--- src/rtl/result_broadcaster_pkg.sv ---
// ---------------------------------------------------------------------------
// ppc_types
//   Shared types and constants for the result/CDB path.
//   - PPC_RS_ID_WIDTH : system-wide reservation station tag width
//   - CDB_DATA_WIDTH  : width of a broadcast result value
//   - cdb_entry_t     : {rs_id, value} pair carried through the result FIFOs
//   - rr_index()      : modulo helper used by the round-robin search
// ---------------------------------------------------------------------------
package ppc_types;

  localparam int PPC_RS_ID_WIDTH = 5;
  localparam int CDB_DATA_WIDTH  = 32;

  typedef struct packed {
    logic [PPC_RS_ID_WIDTH-1:0] rs_id;
    logic [CDB_DATA_WIDTH-1:0]  value;
  } cdb_entry_t;

  // (base + offset) wrapped into 0..n-1; base and offset are always < n here.
  function automatic int rr_index(input int base, input int offset, input int n);
    return (base + offset) % n;
  endfunction

endpackage

--- src/rtl/result_broadcaster_fifo.sv ---
// ---------------------------------------------------------------------------
// result_fifo
//   Small per-unit result buffer holding cdb_entry_t items.
//   Ports:
//     clk, rst  : clock, asynchronous active-high reset (clears count/pointers)
//     i_push    : write i_data (ignored when full, even if popped same cycle)
//     i_data    : entry to write
//     i_pop     : remove head (ignored when empty)
//     o_full    : no free slot (decoded from registered count)
//     o_empty   : no valid entry (decoded from registered count)
//     o_head    : oldest entry, valid while !o_empty
// ---------------------------------------------------------------------------
module result_fifo
  import ppc_types::*;
#(
  parameter int DEPTH = 2
) (
  input  logic       clk,
  input  logic       rst,
  input  logic       i_push,
  input  cdb_entry_t i_data,
  input  logic       i_pop,
  output logic       o_full,
  output logic       o_empty,
  output cdb_entry_t o_head
);

  localparam int PTR_W = (DEPTH > 1) ? $clog2(DEPTH) : 1;
  localparam int CNT_W = $clog2(DEPTH + 1);

  cdb_entry_t       r_mem [DEPTH];
  logic [PTR_W-1:0] r_wr_ptr;
  logic [PTR_W-1:0] r_rd_ptr;
  logic [CNT_W-1:0] r_count;

  logic w_push;
  logic w_pop;

  assign o_full  = (r_count == CNT_W'(DEPTH));
  assign o_empty = (r_count == '0);
  assign o_head  = r_mem[r_rd_ptr];

  // Full blocks the push regardless of a simultaneous pop, so ready can be
  // a pure function of the registered count.
  assign w_push = i_push && !o_full;
  assign w_pop  = i_pop && !o_empty;

  // Storage needs no reset: stale slots are never visible while count is 0.
  always_ff @(posedge clk) begin
    if (w_push) begin
      r_mem[r_wr_ptr] <= i_data;
    end
  end

  always_ff @(posedge clk or posedge rst) begin
    if (rst) begin
      r_wr_ptr <= '0;
      r_rd_ptr <= '0;
      r_count  <= '0;
    end else begin
      if (w_push) begin
        r_wr_ptr <= (r_wr_ptr == PTR_W'(DEPTH - 1)) ? '0 : r_wr_ptr + 1'b1;
      end
      if (w_pop) begin
        r_rd_ptr <= (r_rd_ptr == PTR_W'(DEPTH - 1)) ? '0 : r_rd_ptr + 1'b1;
      end
      case ({w_push, w_pop})
        2'b10:   r_count <= r_count + 1'b1;
        2'b01:   r_count <= r_count - 1'b1;
        default: r_count <= r_count;
      endcase
    end
  end

endmodule

--- src/rtl/result_broadcaster.sv ---
// ---------------------------------------------------------------------------
// result_broadcaster
//   Collects results from UNITS execution units into per-unit FIFOs and
//   broadcasts one result per cycle on the common data bus, chosen
//   round-robin among the non-empty FIFOs.
//   Ports:
//     clk, rst        : clock, asynchronous active-high reset
//     result_valid[u] : unit u offers {result_rs_id[u], result_value[u]}
//     result_ready[u] : FIFO u has room (registered state only)
//     cdb_valid       : one-cycle pulse per broadcast
//     cdb_rs_id       : broadcast tag (holds when idle)
//     cdb_value       : broadcast value (holds when idle)
//   RS_ID_WIDTH is expected to equal ppc_types::PPC_RS_ID_WIDTH, since the
//   FIFO entries use the package struct.
// ---------------------------------------------------------------------------
module result_broadcaster
  import ppc_types::*;
#(
  parameter int UNITS       = 4,
  parameter int RS_ID_WIDTH = PPC_RS_ID_WIDTH,
  parameter int FIFO_DEPTH  = 2
) (
  input  logic                   clk,
  input  logic                   rst,
  input  logic                   result_valid [0:UNITS-1],
  output logic                   result_ready [0:UNITS-1],
  input  logic [RS_ID_WIDTH-1:0] result_rs_id [0:UNITS-1],
  input  logic [31:0]            result_value [0:UNITS-1],
  output logic                   cdb_valid,
  output logic [RS_ID_WIDTH-1:0] cdb_rs_id,
  output logic [31:0]            cdb_value
);

  localparam int PTR_W = (UNITS > 1) ? $clog2(UNITS) : 1;

  cdb_entry_t       w_in    [UNITS];
  cdb_entry_t       w_head  [UNITS];
  logic             w_full  [UNITS];
  logic             w_empty [UNITS];
  logic             w_pop   [UNITS];

  logic             w_grant_valid;
  logic [PTR_W-1:0] w_grant_idx;
  cdb_entry_t       w_grant_entry;

  logic [PTR_W-1:0]       r_rr_ptr;
  logic                   r_cdb_valid;
  logic [RS_ID_WIDTH-1:0] r_cdb_rs_id;
  logic [31:0]            r_cdb_value;

  genvar gi;
  generate
    for (gi = 0; gi < UNITS; gi++) begin : g_unit
      assign w_in[gi].rs_id   = result_rs_id[gi];
      assign w_in[gi].value   = result_value[gi];
      assign result_ready[gi] = !w_full[gi];
      assign w_pop[gi]        = w_grant_valid && (w_grant_idx == PTR_W'(gi));

      result_fifo #(
        .DEPTH (FIFO_DEPTH)
      ) u_fifo (
        .clk     (clk),
        .rst     (rst),
        .i_push  (result_valid[gi]),
        .i_data  (w_in[gi]),
        .i_pop   (w_pop[gi]),
        .o_full  (w_full[gi]),
        .o_empty (w_empty[gi]),
        .o_head  (w_head[gi])
      );
    end
  endgenerate

  // Round-robin search: first non-empty FIFO at or after r_rr_ptr wins.
  always_comb begin
    w_grant_valid = 1'b0;
    w_grant_idx   = '0;
    for (int k = 0; k < UNITS; k++) begin
      if (!w_grant_valid && !w_empty[rr_index(int'(r_rr_ptr), k, UNITS)]) begin
        w_grant_valid = 1'b1;
        w_grant_idx   = PTR_W'(rr_index(int'(r_rr_ptr), k, UNITS));
      end
    end
  end

  assign w_grant_entry = w_head[w_grant_idx];

  always_ff @(posedge clk or posedge rst) begin
    if (rst) begin
      r_cdb_valid <= 1'b0;
      r_cdb_rs_id <= '0;
      r_cdb_value <= '0;
      r_rr_ptr    <= '0;
    end else begin
      r_cdb_valid <= w_grant_valid;
      if (w_grant_valid) begin
        r_cdb_rs_id <= w_grant_entry.rs_id;
        r_cdb_value <= w_grant_entry.value;
        // Pointer moves past the winner so it has lowest priority next time.
        r_rr_ptr    <= PTR_W'(rr_index(int'(w_grant_idx), 1, UNITS));
      end
    end
  end

  assign cdb_valid = r_cdb_valid;
  assign cdb_rs_id = r_cdb_rs_id;
  assign cdb_value = r_cdb_value;

endmodule

--- config.mk ---
export PLATFORM = ihp-sg13g2
export DESIGN_NAME = result_broadcaster
export DESIGN_NICKNAME = d
export VERILOG_FILES = /design/src/rtl/result_broadcaster_pkg.sv /design/src/rtl/result_broadcaster_fifo.sv /design/src/rtl/result_broadcaster.sv
export SDC_FILE = /design/constraint.sdc
export NUM_CORES = 1
export LEC_CHECK = 0
export BUFFER_PORTS_ARGS = -buffer_cell sg13g2_buf_2
export CELL_PAD_IN_SITES_DETAIL_PLACEMENT = 0
export CELL_PAD_IN_SITES_GLOBAL_PLACEMENT = 1
export CORE_ASPECT_RATIO = 0.75
export CORE_UTILIZATION = 45
export CTS_CLUSTER_SIZE = 4
export DETAILED_ROUTE_END_ITERATION = 10
export PLACE_DENSITY_LB_ADDON = 0.25
export SETUP_SLACK_MARGIN = 0.3
export SYNTH_ARGS = -nofsm -noshare
export SYNTH_HDL_FRONTEND = slang
export SYNTH_SLANG_ARGS = --single-unit
export TNS_END_PERCENT = 10
--- constraint.sdc ---
create_clock -name clk -period 2.65 [get_ports clk]
set_clock_uncertainty 0.1 [all_clocks]
set_input_delay 0 -clock clk [delete_from_list [all_inputs] [get_ports clk]]
set_output_delay 0 -clock clk [all_outputs]
set_load 0.005 [all_outputs]
==> results of run 1 <==
cell type report:
type	instances	area, um^2	area share [%]
clock buffer	113	5130	12.6
inverter	44	240	0.590
multi-input combinational	701	10700	26.5
sequential	352	17200	42.5
tie	296	2150	5.29
timing repair buffer	460	5110	12.6
per-layer routing:
layer   up-vias  GRT usage (%)  routed length, um
Metal1     5820              -                  -
Metal2     4888           20.0              29100
Metal3       74           18.0              31400
Metal4        0         0.0959                562
Metal5        -              0                  0
state kept, by name, indices dropped and copies added (netlist names):
signal	flops
g_unit.u_fifo.r_rd_ptr	4
cdb_value	32
g_unit.u_fifo.r_mem	296
cdb_valid	1
cdb_rs_id	5
r_rr_ptr	2
g_unit.u_fifo.r_wr_ptr	4
g_unit.u_fifo.r_count	8
report_power, final:
part           switching, mW  internal (mW)  total, mW
clock                   2.18           6.16       8.34
combinational           3.04           3.87       6.91
sequential              1.02           11.0       12.0
total                   6.25           21.0       27.3
synthesized netlist by cell type, types with 9 or more instances:
cell type	n
a22oi_1	39
buf_1	20
a221oi_1	39
a21oi_1	46
and2_1	40
nand2_1	19
buf_2	45
nor2_1	14
o21ai_1	17
inv_1	44
buf_8	9
mux2_1	448
buf_4	14
dfrbpq_1	352
metrics by stage:
stage / util [%] / instances / setup slack (ns)
global route: 64.2 / 1966 / 0.511
global placement: 52.1 / 1700 / 0.776
detailed placement: 52.1 / 1700 / 0.671
floorplan: - / 1481 / 1.36
CTS: 64.2 / 1966 / 0.643
finish: 64.2 / 1966 / 0.657
cells by family (layout without fill, tap and decap cells):
logic type / Yosys count / in the layout / synth area share [%]
other cells: 1 / 296 / 0.0249
mux: 448 / 448 / 27.8
compound gates: 146 / 146 / 5.57
flops: 352 / 352 / 59.1
xor+xnor: 8 / 8 / 0.398
simple gates: 99 / 99 / 2.98
buf+inv: 132 / 617 / 4.14
cell usage in the layout, fill, tap and decap left out, drive strengths merged:
cell type,count
a21o,4
a21oi,47
a221oi,39
a22oi,39
and2,40
buf,420
dfrbpq,352
dlygate4sd3,153
inv,44
mux2,448
nand2,19
nand2b,4
nand3,5
nand3b,1
nor2,19
nor2b,3
nor3,3
nor4,1
o21ai,17
or2,4
tiehi,296
xnor2,5
xor2,3
final timing paths:
path | startpoint | to | slack (ns) | cells past startpoint
max | r_rr_ptr[1] | cdb_value[20] | 0.66 | 8
min | result_value[105] | g_unit[0].u_fifo.r_mem[0][9] | 0.14 | 3
max reg2reg | r_rr_ptr[1] | cdb_value[20] | 0.66 | 8
min reg2reg | g_unit[3].u_fifo.r_wr_ptr | g_unit[3].u_fifo.r_wr_ptr | 0.19 | 1
max in group asynchronous | rst | g_unit[3].u_fifo.r_rd_ptr | 1.56 | 5
min in group asynchronous | rst | cdb_value[13] | 0.20 | 3
worst max-delay path: cells and delay by family (launching register included):
family | cells | cell delay (ns)
AOI/OAI and AO/OA | 3 | 0.71
buffers and inverters | 3 | 0.61
DFF | 1 | 0.22
and+or+nand+nor | 2 | 0.22
==> reports/results.md, run 1 <==
* **result of the run** finished, violations left
* **failing checks** fanout limit
* **detailed-route via count** 10782
* **final std cell area, no fill** 40600 um^2
* **Starting Density** 46.1%
* **area overhead of the layout relative to synthesis** 39.1%
* **Die Y** 256 um
* **critical path launch point type** flop
* **worst skew pair latency** 0.32 ns
* **number of antenna violations at the first check in global routing** 0
* **fill cell instance count of the final layout** 2798
* **library cell contributing the largest single delay on the critical path** a221oi_1
* **Area contributors post-synth** dfrbpq_1 59%, mux2_1 28%, a221oi_1 1.9%
* **path class of the lowest-slack min-delay path** input port to flop
* **Seq/Total Area, Yosys** 59.1%
* **FF+latch count, synth** 352
* **post-place instance area** 33000 um^2
* **largest vdd supply drop** 6.78 mV
* **synth unique cells** 28
* **tap cell count** 0
* **total of max-cap violations** 0
* **Horiz. Die Dim** 329 um
* **Clk Tree Root Cell** buf_16
* **total congestion overflow** 0
* **CTS Hold Buffers Added** 153
* **setup tns final** 0 ns
* **Fmax achieved** 502 MHz
* **worst-case hold slack** 0.140 ns
* **power per standard cell area** 671 nW/um^2
* **critical path's largest stage delay** 0.54 ns
* **num ports** 196
* **Clock Sinks** 352
* **worst slew margin relative to its limit** 75.5%
* **cell type contributing the most total cell area after synthesis** dfrbpq_1
* **required time of the critical path** 2.73 ns
* **Site Rows** 57
* **fraction of final layout cells sized beyond drive strength 1** 16.8%
* **crit-path max FO** 8
* **list of cells traversed by the critical path** buf_1 -> nand2_1 -> a221oi_1 -> buf_2 -> buf_1 -> and2_1 -> a221oi_1 -> a22oi_1
* **pin slew with the least headroom to its limit** 0.616 ns
* **H-tree levels** 4
* **Worst Path Arrival** 2.07 ns
* **drt via density** 5.48
* **share of the clock period used by the worst path** 75.2%
* **first-pass GRT wire length** 91300 um
* **Crit Path Class** flop to flop
* **violation count after the first detailed-route iteration** 355
* **fin nets** 2114
* **placeable core area** 63300 um^2
* **Final ANT Viol Nets** 0
* **routed length per placed instance** 31.1 um
* **Die Area** 84100 um^2
* **final hold violation count** 0
* **post-synth top area share** 59.1%
* **post-synthesis instance area** 29200 um^2
* **routability congestion estimate from global placement** 0.508
* **element type at the critical path end** flop
* **Final Power** 27.3 mW
* **RSZ-0062 raised after global routing** no
* **post-cts sizing count** 0
* **drt first pass iters** 4
* **buffers added on ports** 195
* **post-synthesis area per instance** 24.6 um^2
* **maximum number of pins on one net before global-route repair** 17
* **via count of the first global-routing pass** 12365
* **final critical-path required period** 1.99 ns
* **leakage power** 1820 nW
* **maximum buffer depth of the clock tree** 3
* **clock transition at the registers of the reported paths** 0.02 ns
* **pins over their fanout limit** 1
* **DR DRC count** 0
* **dominant register cell in the synthesized netlist** dfrbpq_1
* **# setup viols final** 0
* **GR Util All Layers** 9.52%
* **cells after synthesis** 1186
* **clock tree from TritonCTS** built
* **CTS Buf Count** 105
* **number of buffers added for setup after CTS** 0
* **diode insertion count for antenna repair** 0
* **Syn. warnings** 1
* **HPWL Detailed** 46700 um
* **final wirelength** 61100 um
* **final count of pins violating max slew** 0
No activity file was read; power rests on OpenSTA's default activity.
==> run 2, diff against run 1 <==
==> constraint.sdc (replaced) <==
create_clock -name clk -period 1.8 [get_ports clk]
set_clock_uncertainty 0.1 [all_clocks]
set_input_delay 0 -clock clk [delete_from_list [all_inputs] [get_ports clk]]
set_output_delay 0 -clock clk [all_outputs]
set_load 0.005 [all_outputs]
==> reports/results.md, run 2 (synthesized netlist as in run 1, its figures left out) <==
* **violation count after the first detailed-route iteration** 375
* **Starting Density** 46.1%
* **fin nets** 2150
* **H-tree levels** 4
* **HPWL Detailed** 47000 um
* **final std cell area, no fill** 41200 um^2
* **flip-flop count of the largest register, all copies and words added** 296
* **area overhead of the layout relative to synthesis** 41.1%
* **Site Rows** 57
* **total congestion overflow** 0
* **CTS Buf Count** 105
* **Final ANT Viol Nets** 0
* **placeable core area** 63300 um^2
* **pins over their fanout limit** 1
* **DR DRC count** 0
* **leakage power** 1780 nW
* **final critical-path required period** 1.49 ns
* **dpl cells** 1719
* **worst slew margin relative to its limit** 83.7%
* **first-pass GRT wire length** 91600 um
* **required time of the critical path** 1.87 ns
* **worst skew pair latency** 0.32 ns
* **drt first pass iters** 4
* **total of max-cap violations** 0
* **Crit Path Class** flop to flop
* **routed length per placed instance** 30.8 um
* **failing checks** fanout limit
* **buffers added on ports** 195
* **final wirelength** 61700 um
* **setup tns final** 0 ns
* **RSZ-0062 raised after global routing** yes
* **GR Util All Layers** 9.56%
* **drt via density** 5.39
* **Die Area** 84100 um^2
* **final count of pins violating max slew** 0
* **maximum number of pins on one net before global-route repair** 17
* **Horiz. Die Dim** 329 um
* **fraction of final layout cells sized beyond drive strength 1** 18.9%
* **Die Y** 256 um
* **clock tree from TritonCTS** built
* **share of the clock period used by the worst path** 82.9%
* **maximum buffer depth of the clock tree** 3
* **final hold violation count** 0
* **most frequent standard cell in the layout excluding fill and tap cells** mux2_1
* **path class of the lowest-slack min-delay path** input port to flop
* **combined flip-flop and latch cell area** 17300 um^2
* **num ports** 196
* **final non-filler cell total** 2002
* **top library cells by usage in the layout, fill and taps aside** 448 x mux2_1, 346 x dfrbpq_1, 296 x tiehi
* **register bank with the most flops** g_unit.u_fifo.r_mem
* **critical path launch point type** flop
* **number of antenna violations at the first check in global routing** 0
* **result of the run** finished, violations left
* **via count of the first global-routing pass** 12388
* **Fmax achieved** 670 MHz
* **routability congestion estimate from global placement** 0.516
* **clock transition at the registers of the reported paths** 0.02 ns
* **# setup viols final** 0
* **diode insertion count for antenna repair** 0
* **tap cell count** 0
* **Worst Path Arrival** 1.56 ns
* **element type at the critical path end** flop
* **Final Power** 40.8 mW
* **multi-input logic area** 10800 um^2
* **Clock Sinks** 352
* **Clk Tree Root Cell** buf_16
* **largest vdd supply drop** 17.7 mV
* **pin slew with the least headroom to its limit** 0.408 ns
* **crit-path max FO** 8
* **detailed-route via count** 10790
* **fill cell instance count of the final layout** 2834
* **power per standard cell area** 989 nW/um^2
* **post-place instance area** 33400 um^2
==> run 2: cell types whose count changed in the layout (fill, tap and decap cells not counted), moves of 3 or more <==
cell and delta:
buf_1 -3, buf_2 +16, buf_4 +9, buf_8 +14, dfrbpq_1 -6, dfrbpq_2 +6
==> run 2: repair_timing <==
item	CTS	global route
hold buffers	153	0
hold endpoints to repair	310	0
endpoints found under the setup margin	66	189
setup buffers	4	13
pin swaps	3	6
gates resized for setup	7	18
==> run 2: cell type report <==
class	instances	share of cell area, %
flip-flops and latches	352	41.9
multi-input cells	701	26.1
repair buffers	496	13.8
clock buffers	113	12.4
tie cells	296	5.21
inverters	44	0.581
==> run 2: worst paths after layout <==
kind                            cells after the start                            to  slack (ns)                        start
max in group asynchronous                           5                 cdb_value[23]        0.81                          rst
min in group asynchronous                           3     g_unit[1].u_fifo.r_wr_ptr        0.31                          rst
worst min-delay path                                3  g_unit[0].u_fifo.r_mem[0][8]        0.14            result_value[104]
worst min register to register                      1     g_unit[1].u_fifo.r_wr_ptr        0.19    g_unit[1].u_fifo.r_wr_ptr
worst max-delay path                                7                  cdb_value[5]        0.31  g_unit[0].u_fifo.r_count[0]
worst max register to register                      7                  cdb_value[5]        0.31  g_unit[0].u_fifo.r_count[0]
==> run 2: power by group <==
group          switching (mW)  internal (mW)  total, mW
registers                1.50           16.2       17.7
logic                    4.65           6.13       10.8
clock network            3.23           9.07       12.3
==> run 2: metal layers <==
metal	wire (um)	part of all wire, %	global-route usage [%]	vias up
Metal5	7	0.011	0	-
Metal1	-	-	-	5890
Metal2	29500	48	20.1	4846
Metal4	336	0.54	0	2
Metal3	31800	52	18.2	52
==> run 2: critical path: stages (launching register included) <==
cell	delay, ns
dfrbpq_2	0.21
or2_2	0.16
a22oi_1	0.09
o21ai_1	0.11
buf_1	0.11
buf_4	0.09
a221oi_1	0.37
a22oi_1	0.11
==> run 2: per-stage QoR <==
step	worst slack, ns	hold WS, ns	utilization [%]
after floorplan	0.511	0.0269	-
after global placement	0.254	0.0965	52.7
after detailed placement	0.204	0.0979	52.7
after CTS	0.234	0.0914	64.8
after global routing	0.207	0.0917	65.1
final	0.308	0.143	65.1
==> run 3, diff against run 2 <==
--- a/config.mk
+++ b/config.mk
@@ -5,11 +5,12 @@
 export SDC_FILE = /design/constraint.sdc
 export NUM_CORES = 1
 export LEC_CHECK = 0
+export ABC_AREA = 1
 export BUFFER_PORTS_ARGS = -buffer_cell sg13g2_buf_2
 export CELL_PAD_IN_SITES_DETAIL_PLACEMENT = 0
 export CELL_PAD_IN_SITES_GLOBAL_PLACEMENT = 1
 export CORE_ASPECT_RATIO = 0.75
-export CORE_UTILIZATION = 45
+export CORE_UTILIZATION = 43
 export CTS_CLUSTER_SIZE = 4
 export DETAILED_ROUTE_END_ITERATION = 10
 export PLACE_DENSITY_LB_ADDON = 0.25
==> constraint.sdc (replaced) <==
create_clock -name clk -period 1.3 [get_ports clk]
set_clock_uncertainty 0.1 [all_clocks]
set_input_delay 0 -clock clk [delete_from_list [all_inputs] [get_ports clk]]
set_output_delay 0 -clock clk [all_outputs]
set_load 0.005 [all_outputs]
==> reports/results.md, run 3 <==
* **compound-cell area share of the yosys netlist** 11.1%
* **HPWL Detailed** 57100 um
* **Die Y** 267 um
* **worst-case hold slack** 0.138 ns
* **Crit Path Class** flop to flop
* **post-synthesis instance area** 30800 um^2
* **placeable core area** 70000 um^2
* **multi-input logic area** 12100 um^2
* **worst slew margin relative to its limit** 89.8%
* **failing checks** fanout limit, setup timing
* **flip-flop count of the largest register, all copies and words added** 296
* **cell repeated most along the worst path** buf_8
* **Layout Utilization** 70.1%
* **power per standard cell area** 1430 nW/um^2
* **path class of the lowest-slack min-delay path** input port to flop
* **required time of the critical path** 1.40 ns
* **routed length per placed instance** 27.4 um
* **Worst Hold Depth** 4
* **simple-gate share of the synthesized area** 18.9%
* **endpoint of the worst register-to-register path** cdb_value[5]
* **CTS Buf Count** 105
* **critical path launch point type** flop
* **crit-path max FO** 4
* **register bank with the most flops** g_unit.u_fifo.r_mem
* **Worst Path Arrival** 1.93 ns
* **final critical-path required period** 1.82 ns
* **num ports** 196
* **leakage power** 1850 nW
* **largest vdd supply drop** 50.3 mV
* **fin nets** 2953
* **drt first pass iters** 5
* **first-pass GRT wire length** 112000 um
* **post-synthesis area per instance** 16.7 um^2
* **launching element of the worst setup path** g_unit[1].u_fifo.r_count[1]
* **Fmax achieved** 548 MHz
* **fraction of final layout cells sized beyond drive strength 1** 26.7%
* **Horiz. Die Dim** 344 um
* **result of the run** finished, violations left
* **dominant register cell in the synthesized netlist** dfrbpq_1
* **Seq/Total Area, Yosys** 56.0%
* **Clock Sinks** 352
* **Final ANT Viol Nets** 0
* **GR Util All Layers** 10.5%
* **post-synthesis mux area share** 6.60%
* **total of max-cap violations** 0
* **Starting Density** 44.0%
* **final non-filler cell total** 2810
* **RSZ-0062 raised after global routing** yes
* **post-synth top area share** 56.0%
* **final wirelength** 77100 um
* **pins over their fanout limit** 1
* **Clk Tree Root Cell** buf_16
* **tap cell count** 0
* **violation count after the first detailed-route iteration** 667
* **Area contributors post-synth** dfrbpq_1 56%, o21ai_1 9.9%, nand2_1 8.4%
* **synth unique cells** 24
* **fill cell instance count of the final layout** 3051
* **element type at the critical path end** flop
* **main combinational cell family by area after synthesis** simple AND/OR/NAND/NOR gates
* **combined flip-flop and latch cell area** 17300 um^2
* **cell type contributing the most total cell area after synthesis** dfrbpq_1
* **dpl ws** -0.583 ns
* **clock tree from TritonCTS** built
* **maximum number of pins on one net before global-route repair** 17
* **detailed-route via count** 14991
* **Final Power** 70.3 mW
* **# setup viols final** 52
* **worst flop-to-flop path startpoint** g_unit[1].u_fifo.r_count[1]
* **maximum buffer depth of the clock tree** 3
* **critical path's largest stage delay** 0.17 ns
* **number of antenna violations at the first check in global routing** 0
* **top library cells by usage in the layout, fill and taps aside** 347 x dfrbpq_1, 337 x o21ai_1, 296 x tiehi
* **Die Area** 91800 um^2
* **list of most frequent post-synthesis cells** 355 x nand2_1, 352 x dfrbpq_1, 337 x o21ai_1
* **destination of the worst hold path** g_unit[3].u_fifo.r_mem[1][11]
* **final hold violation count** 0
* **count leader, synth** nand2_1
* **parity-gate share of the synthesized area counting xor and xnor cells** 0.801%
* **list of cells traversed by the critical path** nor2_1 -> nand2_1 -> nand3_1 -> nand2_2 -> nor2_2 -> nand3_1 -> a21oi_2 -> buf_8 -> nor2_2 -> buf_8 -> buf_16 -> buf_8 -> a21oi_2 -> nor2b_1 -> nor2b_1
* **Site Rows** 60
* **most frequent standard cell in the layout excluding fill and tap cells** dfrbpq_1
* **diode insertion count for antenna repair** 0
* **flop-to-flop setup slack** -0.52 ns
* **Syn. warnings** 1
* **FF-to-FF path depth** 15
* **via count of the first global-routing pass** 15771
* **Min-Delay Startpoint** result_value[11]
* **fin worst setup slack** -0.524 ns
* **FF+latch count, synth** 352
* **H-tree levels** 4
* **library cell contributing the largest single delay on the critical path** dfrbpq_1
* **drt via density** 5.33
* **pin slew with the least headroom to its limit** 0.256 ns
* **routability congestion estimate from global placement** 0.498
* **total congestion overflow** 0
* **cells after synthesis** 1846
* **DR DRC count** 0
* **area overhead of the layout relative to synthesis** 59.4%
* **clock transition at the registers of the reported paths** 0.02 ns
* **final count of pins violating max slew** 0
* **share of the clock period used by the worst path** 140%
* **worst skew pair latency** 0.33 ns
* **buffers added on ports** 195
* **dpl cells** 2503
[run 3: cell count changes after synthesis, moves of 97 or more]
| cell | before | now |
|---|---|---|
| mux2_1 | 448 | 112 |
| nand3_1 | 5 | 128 |
| nand2b_1 | 4 | 101 |
| inv_1 | 44 | 163 |
| nand2_1 | 19 | 355 |
| o21ai_1 | 17 | 337 |
[run 3: repair_timing]
action / CTS / global route
hold buffers: 153 / 0
setup buffers: 22 / 14
pin swaps: 126 / 284
setup endpoints to repair: 353 / 352
gates resized for setup: 233 / 270
hold endpoints to repair: 308 / 0
[run 3: how the worst max path moves through the flow]
stage | to
finish | cdb_value[5]
global route | cdb_value[10]
CTS | cdb_value[21]
detailed placement | cdb_value[9]
global placement | cdb_value[9]
floorplan | cdb_rs_id[0]
[run 3: worst max-delay path: cells and delay by family (launching register included)]
family / cells / cell delay (ns)
buffers and inverters: 4 / 0.36
AOI/OAI and AO/OA: 2 / 0.19
DFF: 1 / 0.17
and+or+nand+nor: 9 / 0.87
[run 3: cells by family after synthesis]
family                    after synthesis
muxes                                 112
xor gates and xnor gates               17
other                                   1
DFF                                   352
and+or+nand+nor                       708
buffers and inverters                 287
AOI/OAI and AO/OA                     369
[run 3: routing by layer]
layer   vias to the layer above  global-route usage [%]  routed length, um
Metal5                        -                       0                 50
Metal2                     6876                    24.7              41900
Metal3                      178                    17.8              34200
Metal4                        2                  0.0136                967
Metal1                     7935                       -                  -
[run 3: stage by stage]
| stage | TNS (ns) | area [um^2] |
|---|---|---|
| after global routing | -28.35 | 49100 |
| final | -23.74 | 49100 |
| after CTS | -20.02 | 46500 |
| after detailed placement | -27.27 | 36900 |
| after floorplan | -7.45 | 33000 |
| after global placement | -23.90 | 36800 |
[run 3: power by group]
part / switching, mW / internal [mW]
combinational: 13.1 / 15.7
sequential: 2.04 / 22.2
clock: 4.58 / 12.6
[run 3: layout make-up]
| type | count | area share [%] |
|---|---|---|
| multi-input cells | 1206 | 24.7 |
| clock buffers | 118 | 10.5 |
| tie cells | 296 | 4.38 |
| flip-flops and latches | 352 | 35.1 |
| inverters | 165 | 1.94 |
| repair buffers | 673 | 23.3 |
